--- src/rtl/countdown_timer_gen.sv ---
`default_nettype none
// countdown_timer_gen: BCD countdown timer with SET/RUN/PAUSE control, a tick
// prescaler with fast mode, optional auto-reload and a remaining-time LED bar.
module countdown_timer_gen #(
  parameter int TICK_DIV = 5000,
  parameter int FAST_DIV = 50,
  parameter int BAR_W    = 18,
  parameter int HOUR_MAX = 99
) (
  input  logic             CLK,
  input  logic             RSTN,
  input  logic             EN,
  input  logic             FAST,
  input  logic             RELOAD_EN,
  input  logic             KEY_SEL,
  input  logic             KEY_UP,
  input  logic             KEY_DN,
  input  logic             KEY_GO,
  output logic [3:0]       TSEC0,
  output logic [3:0]       TSEC1,
  output logic [3:0]       TMIN0,
  output logic [3:0]       TMIN1,
  output logic [3:0]       THOUR0,
  output logic [3:0]       THOUR1,
  output logic [BAR_W-1:0] BAR,
  output logic [1:0]       FIELD,
  output logic             RUNNING,
  output logic             DONE
);

  localparam int         PW     = $clog2(TICK_DIV + 1);
  localparam int         PRODW  = 26;
  localparam logic [7:0] SM_MAX = 8'h59;
  localparam logic [7:0] HR_MAX = {4'(HOUR_MAX / 10), 4'(HOUR_MAX % 10)};

  typedef enum logic [1:0] {
    ST_SET   = 2'd0,
    ST_RUN   = 2'd1,
    ST_PAUSE = 2'd2
  } state_t;

  state_t           state_q, state_d;
  logic [1:0]       field_q, field_d;
  logic [23:0]      digits_q, digits_d;
  logic [18:0]      rem_q, rem_d;
  logic [23:0]      pre_dig_q, pre_dig_d;
  logic [18:0]      pre_rem_q, pre_rem_d;
  logic [PW-1:0]    presc_q, presc_d;
  logic             done_q, done_d;
  logic [BAR_W-1:0] bar_q, bar_d;
  logic [3:0]       sync1_q, sync2_q, prev_q;

  logic             sel_ev, up_ev, dn_ev, go_ev;
  logic [PW-1:0]    div;
  logic             tick;
  logic [7:0]       fld_bcd, fld_max, fld_new;
  logic [18:0]      fld_unit, fld_span, rem_edit;
  logic [PRODW-1:0] rem_scaled;
  logic [BAR_W-1:0] bar_run;

  assign {go_ev, dn_ev, up_ev, sel_ev} = sync2_q & ~prev_q;
  assign div = FAST ? PW'(FAST_DIV) : PW'(TICK_DIV);

  function automatic logic [7:0] bcd_up(input logic [7:0] v, input logic [7:0] vmax);
    if (v == vmax) return 8'h00;
    if (v[3:0] == 4'd9) return {v[7:4] + 4'd1, 4'd0};
    return {v[7:4], v[3:0] + 4'd1};
  endfunction

  function automatic logic [7:0] bcd_dn(input logic [7:0] v, input logic [7:0] vmax);
    if (v == 8'h00) return vmax;
    if (v[3:0] == 4'd0) return {v[7:4] - 4'd1, 4'd9};
    return {v[7:4], v[3:0] - 4'd1};
  endfunction

  // One-second borrow chain; only ever applied to a non-zero time.
  function automatic logic [23:0] bcd_sec_dec(input logic [23:0] t);
    logic [23:0] r;
    r = t;
    if (t[3:0] != 4'd0) r[3:0] = t[3:0] - 4'd1;
    else begin
      r[3:0] = 4'd9;
      if (t[7:4] != 4'd0) r[7:4] = t[7:4] - 4'd1;
      else begin
        r[7:4] = 4'd5;
        if (t[11:8] != 4'd0) r[11:8] = t[11:8] - 4'd1;
        else begin
          r[11:8] = 4'd9;
          if (t[15:12] != 4'd0) r[15:12] = t[15:12] - 4'd1;
          else begin
            r[15:12] = 4'd5;
            if (t[19:16] != 4'd0) r[19:16] = t[19:16] - 4'd1;
            else begin
              r[19:16] = 4'd9;
              r[23:20] = t[23:20] - 4'd1;
            end
          end
        end
      end
    end
    return r;
  endfunction

  // Lit LED k (from the MSB) when REM*BAR_W > k*preset.
  assign rem_scaled = PRODW'(rem_q) * PRODW'(BAR_W);
  for (genvar k = 0; k < BAR_W; k++) begin : g_bar
    assign bar_run[BAR_W-1-k] = rem_scaled > (PRODW'(k) * PRODW'(pre_rem_q));
  end

  always_comb begin
    fld_bcd  = digits_q[7:0];
    fld_max  = SM_MAX;
    fld_unit = 19'd1;
    fld_span = 19'd59;
    case (field_q)
      2'd1: begin
        fld_bcd  = digits_q[15:8];
        fld_unit = 19'd60;
        fld_span = 19'd3540;
      end
      2'd2: begin
        fld_bcd  = digits_q[23:16];
        fld_max  = HR_MAX;
        fld_unit = 19'd3600;
        fld_span = 19'(HOUR_MAX * 3600);
      end
      default: ;
    endcase
    if (up_ev) begin
      fld_new  = bcd_up(fld_bcd, fld_max);
      rem_edit = (fld_bcd == fld_max) ? rem_q - fld_span : rem_q + fld_unit;
    end else begin
      fld_new  = bcd_dn(fld_bcd, fld_max);
      rem_edit = (fld_bcd == 8'h00) ? rem_q + fld_span : rem_q - fld_unit;
    end
  end

  always_comb begin
    state_d   = state_q;
    field_d   = field_q;
    digits_d  = digits_q;
    rem_d     = rem_q;
    pre_dig_d = pre_dig_q;
    pre_rem_d = pre_rem_q;
    presc_d   = presc_q;
    done_d    = 1'b0;
    tick      = 1'b0;
    bar_d     = (state_q == ST_SET) ? {BAR_W{rem_q != 19'd0}} : bar_run;
    if (!EN) begin
      state_d   = ST_SET;
      field_d   = 2'd0;
      digits_d  = '0;
      rem_d     = '0;
      pre_dig_d = '0;
      pre_rem_d = '0;
      presc_d   = '0;
      bar_d     = '0;
    end else begin
      case (state_q)
        ST_SET: begin
          if (go_ev) begin
            if (rem_q != 19'd0) begin
              pre_dig_d = digits_q;
              pre_rem_d = rem_q;
              presc_d   = '0;
              state_d   = ST_RUN;
            end
          end else begin
            if (sel_ev) field_d = (field_q == 2'd2) ? 2'd0 : field_q + 2'd1;
            if (up_ev ^ dn_ev) begin
              rem_d = rem_edit;
              case (field_q)
                2'd1:    digits_d[15:8]  = fld_new;
                2'd2:    digits_d[23:16] = fld_new;
                default: digits_d[7:0]   = fld_new;
              endcase
            end
          end
        end
        ST_RUN: begin
          // A count left above a newly shortened divisor wraps silently.
          if (presc_q >= div) presc_d = '0;
          else if (presc_q == div - PW'(1)) begin
            presc_d = '0;
            tick    = 1'b1;
          end else presc_d = presc_q + PW'(1);
          if (go_ev) state_d = ST_PAUSE;
          if (tick) begin
            if (rem_q == 19'd1) begin
              done_d   = 1'b1;
              digits_d = pre_dig_q;
              rem_d    = pre_rem_q;
              if (!RELOAD_EN) begin
                state_d = ST_SET;
                field_d = 2'd0;
              end
            end else begin
              digits_d = bcd_sec_dec(digits_q);
              rem_d    = rem_q - 19'd1;
            end
          end
        end
        ST_PAUSE: if (go_ev) state_d = ST_RUN;
        default:  state_d = ST_SET;
      endcase
    end
  end

  always_ff @(posedge CLK or negedge RSTN) begin
    if (!RSTN) begin
      sync1_q   <= '0;
      sync2_q   <= '0;
      prev_q    <= '0;
      state_q   <= ST_SET;
      field_q   <= '0;
      digits_q  <= '0;
      rem_q     <= '0;
      pre_dig_q <= '0;
      pre_rem_q <= '0;
      presc_q   <= '0;
      done_q    <= 1'b0;
      bar_q     <= '0;
    end else begin
      sync1_q   <= {KEY_GO, KEY_DN, KEY_UP, KEY_SEL};
      sync2_q   <= sync1_q;
      prev_q    <= sync2_q;
      state_q   <= state_d;
      field_q   <= field_d;
      digits_q  <= digits_d;
      rem_q     <= rem_d;
      pre_dig_q <= pre_dig_d;
      pre_rem_q <= pre_rem_d;
      presc_q   <= presc_d;
      done_q    <= done_d;
      bar_q     <= bar_d;
    end
  end

  assign {THOUR1, THOUR0, TMIN1, TMIN0, TSEC1, TSEC0} = digits_q;
  assign BAR     = bar_q;
  assign FIELD   = field_q;
  assign RUNNING = (state_q == ST_RUN);
  assign DONE    = done_q;

endmodule
`default_nettype wire

--- config.mk ---
export PLATFORM = asap7
export DESIGN_NAME = countdown_timer_gen
export DESIGN_NICKNAME = d
export VERILOG_FILES = /design/src/rtl/countdown_timer_gen.sv
export SDC_FILE = /design/constraint.sdc
export NUM_CORES = 1
export LEC_CHECK = 0
export BUFFER_PORTS_ARGS = -buffer_cell BUFx4_ASAP7_75t_R
export CORE_MARGIN = 0.75
export CORE_UTILIZATION = 66
export CORNER = WC
export DETAILED_ROUTE_END_ITERATION = 8
export PLACE_DENSITY_LB_ADDON = 0.08
export SLEW_MARGIN = 15
export SYNTH_ARGS = -nofsm -noshare
export SYNTH_HDL_FRONTEND = slang
export SYNTH_SLANG_ARGS = --single-unit
--- constraint.sdc ---
# times in ps, capacitances in fF
create_clock -name CLK -period 2830 [get_ports CLK]
set_clock_uncertainty 20 [all_clocks]
set_input_delay 707.5 -clock CLK [delete_from_list [all_inputs] [get_ports CLK]]
set_output_delay 707.5 -clock CLK [all_outputs]
set_load 1 [all_outputs]
# Yosys cells after proc, flatten, opt, wreduce, memory -nomap -nowiden
# Index checks and enable logic that the tools add are counted.
# classes
add_sub_neg,18
mul,13
order_cmp,19
eq_ne,29
mux,93
bitwise,3
reduce_logical,21
# op_table
op,count
two-way mux 19 bit,12
two-way mux 24 bit,9
> comparator 24 x 23 -> 1 bit,8
two-way mux 8 bit,14
> comparator 24 x 22 -> 1 bit,4
multiplier 4 x 19 -> 23 bit (first input constant),4
multiplier 3 x 19 -> 22 bit (first input constant),4
two-way mux 13 bit,6
case mux 19 bit (2 select lines),2
multiplier 2 x 19 -> 21 bit (first input constant),3
> comparator 24 x 21 -> 1 bit,2
case mux 24 bit (2 select lines),1
adder 19 bit,2
subtractor 19 bit,2
two-way mux 18 bit,2
subtractor 4 x 1 -> 4 bit (second input constant),8
two-way mux 2 bit,15
case mux 13 bit (2 select lines),1
> comparator 24 x 1 -> 1 bit (second input constant),1
> comparator 24 x 19 -> 1 bit,1
> comparator 24 x 20 -> 1 bit,1
> comparator 24 bit,1
multiplier 5 x 19 -> 24 bit (first input constant),1
two-way mux 4 bit,6
43 further kinds,86
# totals
reg_bits,134
out_inout_bits,46
word_cells,213

# Depth between registers and ports, before layout
# Gate-level depths: netlist (run 1).
# depth
depth_word,15
mapped_depth,24
ltp_nobuf,19

# Worst setup path before layout (run 1)
# Ideal clock, no wire load.
# synth_path
path_type,reg2reg
from,register pre_rem_q[15]
to,"register bar_q[2], in the netlist BAR[2]"
setup_time_ps,33.3
t_arrival_ps,1317.0
required_ps,2776.7
slack_ps,1459.8
path_stages_with_launch,22
path_buffers,4
period_less_slack_ps,1370.2
path_cell_list,DFFASRHQNx1 BUFx2 INVx1 BUFx2 BUFx2 FAx1 FAx1 XNOR2x2 AND2x2 AOI221x1 OA31x2 OA21x2 OA21x2 MAJx2 AO21x1 FAx1 INVx1 AND4x1 AND4x1 OA21x2 OA211x2 BUFx2
# synth_between
elab_chain_len,4
# synth_lines
item,line,rtl
from (decl),47,"logic [18:0] pre_rem_q, pre_rem_d;"
from (signal assigned),232,pre_rem_q <= pre_rem_d;
multiplier 4 x 19 -> 23 bit,107,assign bar_run[BAR_W-1-k] = rem_scaled > (PRODW'(k) * PRODW'(pre_rem_q));
> comparator 24 x 23 -> 1 bit,107,
two-way mux 18 bit,148,bar_d = (state_q == ST_SET) ? {BAR_W{rem_q != 19'd0}} : bar_run;
two-way mux 18 bit,149,if (!EN) begin
via bar_d[2],50,"logic [BAR_W-1:0] bar_q, bar_d;"
to (signal assigned),235,bar_q <= bar_d;
to (decl),50,
# The timed path passes the listed nets, and every way through them passes these cells.
# A chain may end at the register's enable or synchronous reset.

# Worst setup path after layout (run 1)
# layout_path
from,register pre_rem_q[5]
to,"register bar_q[2], in the netlist BAR[2]"
# layout_between
elab_chain_len,4
# layout_lines
item,line
multiplier 4 x 19 -> 23 bit,107
> comparator 24 x 23 -> 1 bit,107
two-way mux 18 bit,148
two-way mux 18 bit,149
# No other way between the ends.

==> results of run 1 <==
[area by class of cell]
| cell class | count | area, um^2 | area share, % |
|---|---|---|---|
| multi-input cells | 3425 | 405 | 80.4 |
| flip-flops and latches | 134 | 50.8 | 10.1 |
| inverters | 290 | 13.2 | 2.61 |
| repair buffers | 138 | 12.7 | 2.52 |
| well taps | 253 | 7.38 | 1.46 |
| tie cells | 134 | 5.86 | 1.16 |
| clock buffers | 17 | 5.31 | 1.05 |
| clock inverters | 15 | 3.69 | 0.732 |
[synth_stat cells, drive strengths merged]
master | instances | area (um^2)
AOI22 | 24 | 3.50
OA33 | 7 | 1.02
DFFASRHQN | 134 | 50.8
AND3 | 161 | 14.1
AO31 | 13 | 3.03
OA22 | 20 | 2.92
XOR2 | 114 | 18.3
INV | 290 | 13.0
MAJ | 204 | 26.8
AO22 | 29 | 3.82
OA221 | 1 | 0.233
AOI21 | 70 | 8.16
OA21 | 223 | 22.8
AND4 | 99 | 10.1
AND5 | 31 | 3.62
OR5 | 27 | 3.15
AND2 | 232 | 20.4
OA31 | 28 | 6.12
OAI21 | 81 | 9.45
AO211 | 27 | 6.30
OR3 | 146 | 12.8
OR2 | 149 | 13.1
OA211 | 165 | 19.2
TIEHI | 1 | 0.0437
NOR2 | 176 | 15.5
OA222 | 8 | 1.40
BUF | 359 | 27.9
NAND2 | 295 | 25.9
AO221 | 61 | 8.89
AO32 | 37 | 4.32
FA | 64 | 13.1
AO21 | 279 | 24.4
AOI211 | 38 | 6.65
AOI221 | 14 | 2.86
NAND3 | 25 | 4.01
NOR3 | 17 | 2.73
OAI22 | 22 | 3.21
AO222 | 2 | 0.350
OR4 | 56 | 5.72
XNOR2 | 480 | 77.1
[worst min-delay path by stage]
stage,cells past startpoint,end,from,slack (ps)
final,1,sync2_q[3],sync1_q[3],37
after global routing,1,sync2_q[3],sync1_q[3],39
after CTS,1,sync2_q[3],sync1_q[3],42
after detailed placement,1,sync2_q[0],sync1_q[0],48
after global placement,1,sync2_q[1],sync1_q[1],47
after floorplan,1,sync2_q[0],sync1_q[0],47
[state kept, by name (all words and copies together) (netlist names)]
| signal | cells |
|---|---|
| FIELD | 2 |
| presc_q | 13 |
| DONE | 1 |
| state_q | 2 |
| sync1_q | 4 |
| pre_dig_q | 24 |
| BAR | 18 |
| digits_q | 24 |
| prev_q | 4 |
| rem_q | 19 |
| sync2_q | 4 |
| pre_rem_q | 19 |
[critical path: stages, from the launching register on]
cell and delay, ps:
DFFASRHQNx1_ASAP7_75t_R 161, INVx2_ASAP7_75t_R 135, FAx1_ASAP7_75t_R 216, INVx1_ASAP7_75t_R 51
FAx1_ASAP7_75t_R 133, XOR2x2_ASAP7_75t_R 86, NAND2x1_ASAP7_75t_R 17, OA21x2_ASAP7_75t_R 42
AO21x1_ASAP7_75t_R 47, OA21x2_ASAP7_75t_R 50, OA21x2_ASAP7_75t_R 43, MAJx2_ASAP7_75t_R 49
AO21x1_ASAP7_75t_R 41, FAx1_ASAP7_75t_R 72, INVx1_ASAP7_75t_R 21, AND4x1_ASAP7_75t_R 51
AND4x1_ASAP7_75t_R 67, AO31x2_ASAP7_75t_R 41, OA211x2_ASAP7_75t_R 37
[cells by family after synthesis]
logic type                 after synthesis
AOI/OAI and AO/OA                     1149
xor gates and xnor gates               594
adders and majority gates              268
buffers and inverters                  649
DFF                                    134
other                                    1
and+or+nand+nor                       1414
[report_power, final]
part | total, W | internal, W | switching [W]
logic | 0.000891 | 0.000449 | 0.000437
clock network | 0.0000635 | 0.0000356 | 0.0000278
registers | 0.0000630 | 0.0000484 | 0.0000143
[cell usage in the layout, fill, tap and decap left out, drive strengths merged, types with 146 or more instances in the layout]
cell type    n
NOR2       176
MAJ        204
OR2        149
OA21       223
AO21       279
OR3        146
AND3       161
BUF        155
NAND2      295
INV        296
AND2       232
OA211      165
XNOR2      480
[through the flow]
stage	hold WS (ps)	cells	worst slack [ps]	utilization, %
2_1_floorplan	47.2	4342	1460	-
5_1_grt	39.1	4406	1362	67.5
6_report	36.8	4406	1407	67.5
4_1_cts	41.8	4404	1421	67.4
3_5_place_dp	48.0	4372	1309	66.2
3_3_place_gp	47.3	4372	1316	66.2
[routing by layer]
layer | vias up | track usage (%) | share of wire [%]
M2 | 22816 | 42.9 | 32
M7 | - | 0 | 0.0072
M3 | 3384 | 42.2 | 51
M1 | 14404 | - | -
M5 | 8 | 4.43 | 3.1
M6 | 4 | 0 | 0.021
M4 | 287 | 5.51 | 14
==> impl_summary.txt, run 1 <==
----------------------------------------------------
[Outcome]
  Outcome ... completed

[Min path]
  Type of the worst min-delay path ... flop to flop

[Setup path]
  Data required time of the worst path ... 2899 ps
  Maximum fanout along the worst path ... 22
  Type of origin of the critical path ... flop
  Worst reg2reg setup slack ... about 1400 ps
  Worst setup path class ... flop to flop
  Worst setup path startpoint ... pre_rem_q[5]
  Crit path capture type ... flop
  Capturing element of the worst setup path ... BAR[2]
  Depth of the most critical reg-to-reg path ... 18
  Endpoint arrival time on the critical path ... 1492 ps
  Critical R2R Launch ... pre_rem_q[5]
  R2r endpoint ... BAR[2]

[Layout]
  Number of nets in the layout ... roughly 4200
  Summed area of non-filler cells in the final layout ... 504 um^2
  Ratio of cells with drive above 1 in the final layout ... 44.9%
  Area growth from synthesis to layout ... 1.43%
  Number of fill cells ... 4326
  Antenna cells ... 0

[Clock network]
  Resize count post-CTS ... 0
  CTS tree ... done
  Cts-stage hold buffer count ... 0
  Setup repair bufs after CTS ... 0
  TritonCTS Sinks ... 134
  Maximum clock insertion buffer count ... 2
  Number of CTS-inserted buffers ... 17
  Clock root buffer master ... BUFx8_ASAP7_75t_R
  Clock-pin slew reported for the worst setup and hold paths after clock tree synthesis ... about 22 ps
  Clock insertion delay at the later pin of the skew report ... ~130 ps
  CTS H-Tree Depth ... 4

[Synthesis]
  Adder-cell area share of the yosys netlist ... between 8 and 9%
  Post-synthesis instance area ... 497 um^2
  Xor and xnor area share after synthesis ... between 10% and 20%
  Dominant combinational cell family by area after synthesis ... compound AO/OA/AOI/OAI gates
  Seq/Total Area, Yosys ... 10.2%
  Synth Instances ... 4209
  Compound-Gate Fraction of Synth Area ... 27.9%
  Count of cell types in the netlist ... 57
  Basic-gate share of the synthesized area counting and, or, nand and nor cells ... 26.4%
  Total of flip-flops plus latches after synthesis ... between 100 and 150
  Average footprint of a synthesized cell ... 0.118 um^2
  Yosys warns ... 1

[Pwr]
  Power Dens Cells ... approximately 2000 nW/um^2
  Leakage power of the design ... about 5700 nW
  Worst vdd ir ... 0.00127 V
  Total power ... 0.00102 W

[STA]
  Number of hold violations in the final report ... 0
  Setup TNS ... 0 ps
  Max frequency ... around 700 MHz
  Max-slew headroom ... 21.4%
  Final period demand of the worst path ... 1423 ps
  Final period utilization ... roughly half
  Final setup viols ... 0
  Setup repair after global routing missed its margin ... no
  Final count of pins violating max slew ... 0
  Worst Tran Pin Value ... around 250 ps

[Detailed routing]
  M4 routed WL ... 1940 um
  Post-DR wirelength/cell ... approximately 3.2 um
  M2 layer wirelength in the final routing ... 4420 um
  Number of iterations in the first detailed-routing pass ... 6
  Initial DRC count ... 941
  WL M3 ... 7180 um
  DRC errors left ... 0
  Final Routed Wirelength ... 14000 um
  Average vias per placed instance ... just over 9
  Number of routed nets with antenna violations ... 0
  Via count ... 40903

[Floorplan]
  Die boundary height ... between 20 and 30 um
  Rows ... 101
  Die extent in x ... ~29 um
  Placeable Area ... 747 um^2
  Number of primary I/O pins ... 55
  Starting Density ... 66.5%
  Total Die Area ... 837 um^2

[Global routing]
  Global-route wire length before repair ... just over 20000 um
  GRT overflow ... 0
  Overall track demand over capacity in global routing ... 19.6%
  Vias in the first global route ... around 34000
  Largest net degree at the start of global routing ... 65

[Place]
  Cell area after placement ... just under 500 um^2
  Placed wire-length estimate after detailed placement ... 10600 um
  Count of input and output buffers ... 54
  Final weighted congestion in routability-driven placement ... 0.656

[Flow run]
  Max Cap Viol ... 0

----------------------------------------------------
Note: power is estimated with default switching activity, not from simulation.
==> inputs of run 2 (changes only) <==
--- a/config.mk
+++ b/config.mk
@@ -7,7 +7,7 @@
 export LEC_CHECK = 0
 export BUFFER_PORTS_ARGS = -buffer_cell BUFx4_ASAP7_75t_R
 export CORE_MARGIN = 0.75
-export CORE_UTILIZATION = 66
+export CORE_UTILIZATION = 65
 export CORNER = WC
 export DETAILED_ROUTE_END_ITERATION = 8
 export PLACE_DENSITY_LB_ADDON = 0.08
==> constraint.sdc (replaced) <==
# times in ps, capacitances in fF
create_clock -name CLK -period 1401 [get_ports CLK]
set_clock_uncertainty 20 [all_clocks]
set_input_delay 350.25 -clock CLK [delete_from_list [all_inputs] [get_ports CLK]]
set_output_delay 350.25 -clock CLK [all_outputs]
set_load 1 [all_outputs]
==> impl_summary.txt, run 2 (same netlist as run 1, synthesis figures left out) <==
----------------------------------------------------
[Layout]
  Number of nets in the layout ... 4225 (+0.28%)
  Count of non-filler cells in the finished layout ... 4421 (+0.34%)
  Leading cell type in the layout, fill and taps excluded ... XNOR2x2_ASAP7_75t_R
  Antenna cells ... 0 (unchanged)
  Registers with the most flip-flops ... digits_q: 24 flops, pre_dig_q: 24 flops
  Ratio of cells with drive above 1 in the final layout ... 45.0% (+0.16 points)
  Area growth from synthesis to layout ... 1.61%
  Number of fill cells ... 4500 (+4.0%)
  Most frequent cells in the layout ... XNOR2x2_ASAP7_75t_R, NAND2x1_ASAP7_75t_R, AO21x1_ASAP7_75t_R, INVx1_ASAP7_75t_R, AND2x2_ASAP7_75t_R

[Clock network]
  Clock-pin slew reported for the worst setup and hold paths after clock tree synthesis ... 24 ps (+3 ps)
  CTS H-Tree Depth ... 4 (unchanged)
  Number of CTS-inserted buffers ... 17 (unchanged)
  Setup repair bufs after CTS ... 0 (unchanged)
  Cts-stage hold buffer count ... 0 (unchanged)
  Maximum clock insertion buffer count ... 2 (unchanged)
  Clock root buffer master ... BUFx8_ASAP7_75t_R
  Resize count post-CTS ... 0 (unchanged)
  Clock insertion delay at the later pin of the skew report ... 137 ps (+5 ps)
  CTS tree ... done
  TritonCTS Sinks ... 134 (unchanged)

[Setup path]
  Maximum fanout along the worst path ... 21 (-4.5%)
  Endpoint arrival time on the critical path ... 1372 ps (-120 ps)
  Worst setup path class ... flop to flop
  Type of origin of the critical path ... flop
  Crit path capture type ... flop
  Data required time of the worst path ... 1466 ps (-1433 ps)

[Detailed routing]
  Number of routed nets with antenna violations ... 0 (unchanged)
  Average vias per placed instance ... 9.14 (-1.5%)
  DRC errors left ... 0 (unchanged)
  Final Routed Wirelength ... 14000 um (+0.40%)
  Via count ... 40409 (-1.2%)
  Post-DR wirelength/cell ... 3.17 um (about the same)
  Number of iterations in the first detailed-routing pass ... 5 (-1)
  Initial DRC count ... 952 (+1.2%)

[Flow run]
  Max Cap Viol ... 0 (unchanged)

[Floorplan]
  Total Die Area ... 849 um^2 (+1.5%)
  Starting Density ... 65.4% (-1.2 points)
  Die extent in x ... 29.1 um (+0.73%)
  Placeable Area ... 760 um^2 (+1.8%)
  Die boundary height ... 29.1 um (+0.73%)
  Rows ... 102 (+0.99%)
  Number of primary I/O pins ... 55 (unchanged)

[Place]
  Final weighted congestion in routability-driven placement ... 0.636 (-2.9%)
  Count of input and output buffers ... 54 (unchanged)
  Placed cell count ... 4387 (+0.34%)
  Placed wire-length estimate after detailed placement ... 10800 um (+2.3%)

[Min path]
  Type of the worst min-delay path ... flop to flop

[STA]
  Worst Tran Pin Value ... 255 ps (+3.76 ps)
  Setup repair after global routing missed its margin ... no
  Final period utilization ... 93.3% (+43 points)
  Max frequency ... 765 MHz (+8.9%)
  Number of hold violations in the final report ... 0 (unchanged)
  Final count of pins violating max slew ... 0 (unchanged)
  Final period demand of the worst path ... 1307 ps (-116 ps)
  Final setup viols ... 0 (unchanged)
  Max-slew headroom ... 20.2% (-1.2 points)
  Setup TNS ... 0 ps (unchanged)

[Global routing]
  Largest net degree at the start of global routing ... 63 (-3.1%)
  Vias in the first global route ... 34493 (+0.75%)
  Overall track demand over capacity in global routing ... 19.4% (-0.18 points)
  Global-route wire length before repair ... 20500 um (+1.7%)
  GRT overflow ... 0 (unchanged)

[Pwr]
  Worst vdd ir ... 0.00175 V (+37%)
  Leakage power of the design ... 5770 nW (+0.40%)
  Power Dens Cells ... 4050 nW/um^2 (+100%)
  Total power ... 0.00205 W (+100%)

[Outcome]
  Outcome ... completed

----------------------------------------------------
[run 2: final timing paths]
check	from	end	slack [ps]	cells past startpoint
max	pre_rem_q[7]	BAR[2]	94	18
max reg2reg	pre_rem_q[7]	BAR[2]	94	18
min reg2reg	sync1_q[3]	sync2_q[3]	36	1
max in group asynchronous	RSTN	pre_rem_q[5]	911	2
min	sync1_q[3]	sync2_q[3]	36	1
min in group asynchronous	RSTN	presc_q[0]	230	1
[run 2: routing by layer]
layer	share of wire [%]	track usage (%)	vias to the layer above	wire length (um)
M4	13	4.95	295	1800
M2	32	42.0	22637	4430
M3	52	41.7	3039	7230
M1	-	-	14432	-
M5	4.0	5.33	6	559
M7	0	0	-	0
M6	0.036	0.0147	0	5
[run 2: worst max-delay path, stage by stage, from the launching register on]
cell                     delay (ps)
DFFASRHQNx1_ASAP7_75t_R         100
INVx2_ASAP7_75t_R                91
FAx1_ASAP7_75t_R                198
INVx1_ASAP7_75t_R                49
FAx1_ASAP7_75t_R                138
XOR2x2_ASAP7_75t_R               87
NAND2x1_ASAP7_75t_R              17
AO21x1_ASAP7_75t_R               33
AO21x1_ASAP7_75t_R               42
OA21x2_ASAP7_75t_R               48
OA21x2_ASAP7_75t_R               43
MAJx2_ASAP7_75t_R                49
AO21x1_ASAP7_75t_R               42
FAx1_ASAP7_75t_R                 78
INVx1_ASAP7_75t_R                24
AND4x1_ASAP7_75t_R               49
AND4x1_ASAP7_75t_R               64
OA21x2_ASAP7_75t_R               40
OA211x2_ASAP7_75t_R              37
[run 2: cell type report]
type	count	area (um^2)	share of cell area [%]
Tap cell	256	7.46	1.48
Sequential cell	134	50.8	10.1
Multi-Input combinational cell	3425	405	80.2
Clock inverter	15	3.59	0.711
Inverter	290	13.2	2.61
Clock buffer	17	5.31	1.05
Timing Repair Buffer	150	13.6	2.69
Tie cell	134	5.86	1.16
[run 2: report_power, final]
| group | internal, W | switching (W) |
|---|---|---|
| registers | 0.0000977 | 0.0000337 |
| clock network | 0.0000714 | 0.0000573 |
| logic | 0.000906 | 0.000873 |
[run 2: metrics by stage]
stage               worst slack, ps  instance area [um^2]  utilization (%)  hold slack, ps
floorplan                      30.8                   503                -            47.2
global placement                135                   495             65.2            47.4
detailed placement              126                   495             65.2            48.2
CTS                             117                   504             66.4            36.4
global route                   53.3                   505             66.4            38.6
finish                         93.6                   505             66.4            35.8
==> inputs of run 3 (changes only) <==
--- a/config.mk
+++ b/config.mk
@@ -10,6 +10,7 @@
 export CORE_UTILIZATION = 65
 export CORNER = WC
 export DETAILED_ROUTE_END_ITERATION = 8
+export MAX_ROUTING_LAYER = M5
 export PLACE_DENSITY_LB_ADDON = 0.08
 export SLEW_MARGIN = 15
 export SYNTH_ARGS = -nofsm -noshare
==> impl_summary.txt, run 3 (same netlist as run 1, synthesis figures left out) <==
----------------------------------------------------
[Clock network]
  Number of CTS-inserted buffers ... 17 (unchanged)
  Clock root buffer master ... BUFx8_ASAP7_75t_R
  Clock insertion delay at the later pin of the skew report ... 132 ps (-5 ps)
  Maximum clock insertion buffer count ... 2 (unchanged)
  Resize count post-CTS ... 0 (unchanged)
  Setup repair bufs after CTS ... 0 (unchanged)
  Cts-stage hold buffer count ... 0 (unchanged)
  Clock-pin slew reported for the worst setup and hold paths after clock tree synthesis ... 26 ps (+2 ps)
  TritonCTS Sinks ... 134 (unchanged)
  CTS H-Tree Depth ... 4 (unchanged)
  CTS tree ... done

[Min path]
  Worst hold path cell count ... 1 (unchanged)
  Capture endpoint of the worst hold path ... sync2_q[0]
  Min-Delay Startpoint ... sync1_q[0]
  Type of the worst min-delay path ... flop to flop

[Detailed routing]
  DRC errors left ... 0 (unchanged)
  Number of iterations in the first detailed-routing pass ... 4 (-1)
  Via count ... 40176 (-0.58%)
  Initial DRC count ... 1013 (+6.4%)
  Average vias per placed instance ... 9.09 (-0.53%)
  Number of routed nets with antenna violations ... 0 (unchanged)
  Post-DR wirelength/cell ... 3.18 um (+0.15%)
  Final Routed Wirelength ... 14000 um (+0.11%)

[Floorplan]
  Number of primary I/O pins ... 55 (unchanged)
  Starting Density ... 65.4% (unchanged)
  Die boundary height ... 29.1 um (unchanged)
  Placeable Area ... 760 um^2 (unchanged)
  Rows ... 102 (unchanged)
  Die extent in x ... 29.1 um (unchanged)
  Total Die Area ... 849 um^2 (unchanged)

[STA]
  Final count of pins violating max slew ... 0 (unchanged)
  Final period demand of the worst path ... 1295 ps (-12.5 ps)
  Setup repair after global routing missed its margin ... no
  Final period utilization ... 92.4% (-0.89 points)
  Number of hold violations in the final report ... 0 (unchanged)
  Worst-case hold slack ... 37.7 ps (+1.86 ps)
  Worst Tran Pin Value ... 256 ps (+0.636 ps)
  Max-slew headroom ... 20.0% (-0.20 points)
  Setup TNS ... 0 ps (unchanged)
  Max frequency ... 772 MHz (+0.96%)
  Final setup viols ... 0 (unchanged)

[Global routing]
  Vias in the first global route ... 34488 (-0.014%)
  Global-route wire length before repair ... 20500 um (about the same)
  Overall track demand over capacity in global routing ... 25.3% (+5.8 points)
  Largest net degree at the start of global routing ... 65 (+3.2%)
  GRT overflow ... 0 (unchanged)

[Layout]
  Registers with the most flip-flops ... digits_q: 24 flops, pre_dig_q: 24 flops
  Ratio of cells with drive above 1 in the final layout ... 45.0% (about the same)
  Most frequent cells in the layout ... XNOR2x2_ASAP7_75t_R, NAND2x1_ASAP7_75t_R, AO21x1_ASAP7_75t_R, INVx1_ASAP7_75t_R, AND2x2_ASAP7_75t_R
  Area growth from synthesis to layout ... 1.52% (about the same)
  Leading cell type in the layout, fill and taps excluded ... XNOR2x2_ASAP7_75t_R
  Antenna cells ... 0 (unchanged)
  Number of nets in the layout ... 4223 (-0.047%)

[Place]
  Final weighted congestion in routability-driven placement ... 0.752 (+18%)
  Placed wire-length estimate after detailed placement ... 10800 um (-0.36%)
  Count of input and output buffers ... 54 (unchanged)

[Setup path]
  Worst reg2reg setup slack ... 106 ps (+12 ps)
  Data required time of the worst path ... 1467 ps (+2 ps)
  Type of origin of the critical path ... flop
  Crit path capture type ... flop
  Maximum fanout along the worst path ... 21 (unchanged)
  Endpoint arrival time on the critical path ... 1361 ps (-11 ps)
  R2r endpoint ... BAR[2]
  Critical R2R Launch ... pre_rem_q[7]
  Worst setup path class ... flop to flop
  Depth of the most critical reg-to-reg path ... 18 (unchanged)

[Flow run]
  Max Cap Viol ... 0 (unchanged)

[Outcome]
  Outcome ... completed

[Pwr]
  Leakage power of the design ... 5760 nW (-0.24%)
  Power Dens Cells ... 4060 nW/um^2 (+0.13%)
  Worst vdd ir ... 0.00180 V (+3.2%)

----------------------------------------------------
==> run 3: power by group <==
group	switching (W)	internal (W)	total, W
clock	0.0000578	0.0000710	0.000129
sequential	0.0000330	0.0000977	0.000131
combinational	0.000874	0.000907	0.00179
==> run 3: worst max-delay path, cell delays in order, from the launching register on <==
cell	delay, ps
DFFASRHQNx1_ASAP7_75t_R	99
INVx2_ASAP7_75t_R	91
FAx1_ASAP7_75t_R	194
INVx1_ASAP7_75t_R	58
FAx1_ASAP7_75t_R	134
XOR2x2_ASAP7_75t_R	85
NAND2x1_ASAP7_75t_R	20
AO21x1_ASAP7_75t_R	33
AO21x1_ASAP7_75t_R	44
OA21x2_ASAP7_75t_R	48
OA21x2_ASAP7_75t_R	43
MAJx2_ASAP7_75t_R	49
AO21x1_ASAP7_75t_R	41
FAx1_ASAP7_75t_R	74
INVx1_ASAP7_75t_R	23
AND4x1_ASAP7_75t_R	50
AND4x1_ASAP7_75t_R	64
OA21x2_ASAP7_75t_R	40
OA211x2_ASAP7_75t_R	37
==> run 3: routing by layer <==
layer	global-route usage (%)	vias to the layer above	wire length, um
M4	5.44	288	1820
M6	-	0	0
M7	-	-	0
M5	5.29	0	549
M3	41.6	2998	7180
M1	-	14428	-
M2	41.6	22462	4500
==> run 3: metrics by stage <==
| stage | util, % | instances | setup slack, ps | area [um^2] | total power [W] |
|---|---|---|---|---|---|
| 2_1_floorplan | - | 4342 | 30.8 | 503 | 0.00168 |
| 3_3_place_gp | 65.2 | 4387 | 138 | 495 | 0.00188 |
| 3_5_place_dp | 65.2 | 4387 | 119 | 495 | 0.00189 |
| 4_1_cts | 66.4 | 4419 | 123 | 504 | 0.00202 |
| 5_1_grt | 66.4 | 4419 | 61.6 | 504 | 0.00211 |
| 6_report | 66.4 | 4419 | 106 | 504 | 0.00205 |
==> run 3: how the worst max path moves through the flow <==
stage	from	to	slack (ps)	cells after the start
global route	pre_rem_q[7]	BAR[2]	62	18
global placement	pre_rem_q[7]	BAR[2]	138	18
floorplan	pre_rem_q[15]	BAR[2]	31	21
detailed placement	pre_rem_q[7]	BAR[2]	119	18
finish	pre_rem_q[7]	BAR[2]	106	18
CTS	pre_rem_q[7]	BAR[2]	123	18
==> run 3: layout make-up <==
type	count	area [um^2]
multi-input cells	3425	405
fillers	4526	256
flip-flops and latches	134	50.8
repair buffers	148	13.2
inverters	290	13.2
well taps	256	7.46
tie cells	134	5.86
clock buffers	17	5.31
clock inverters	15	3.59
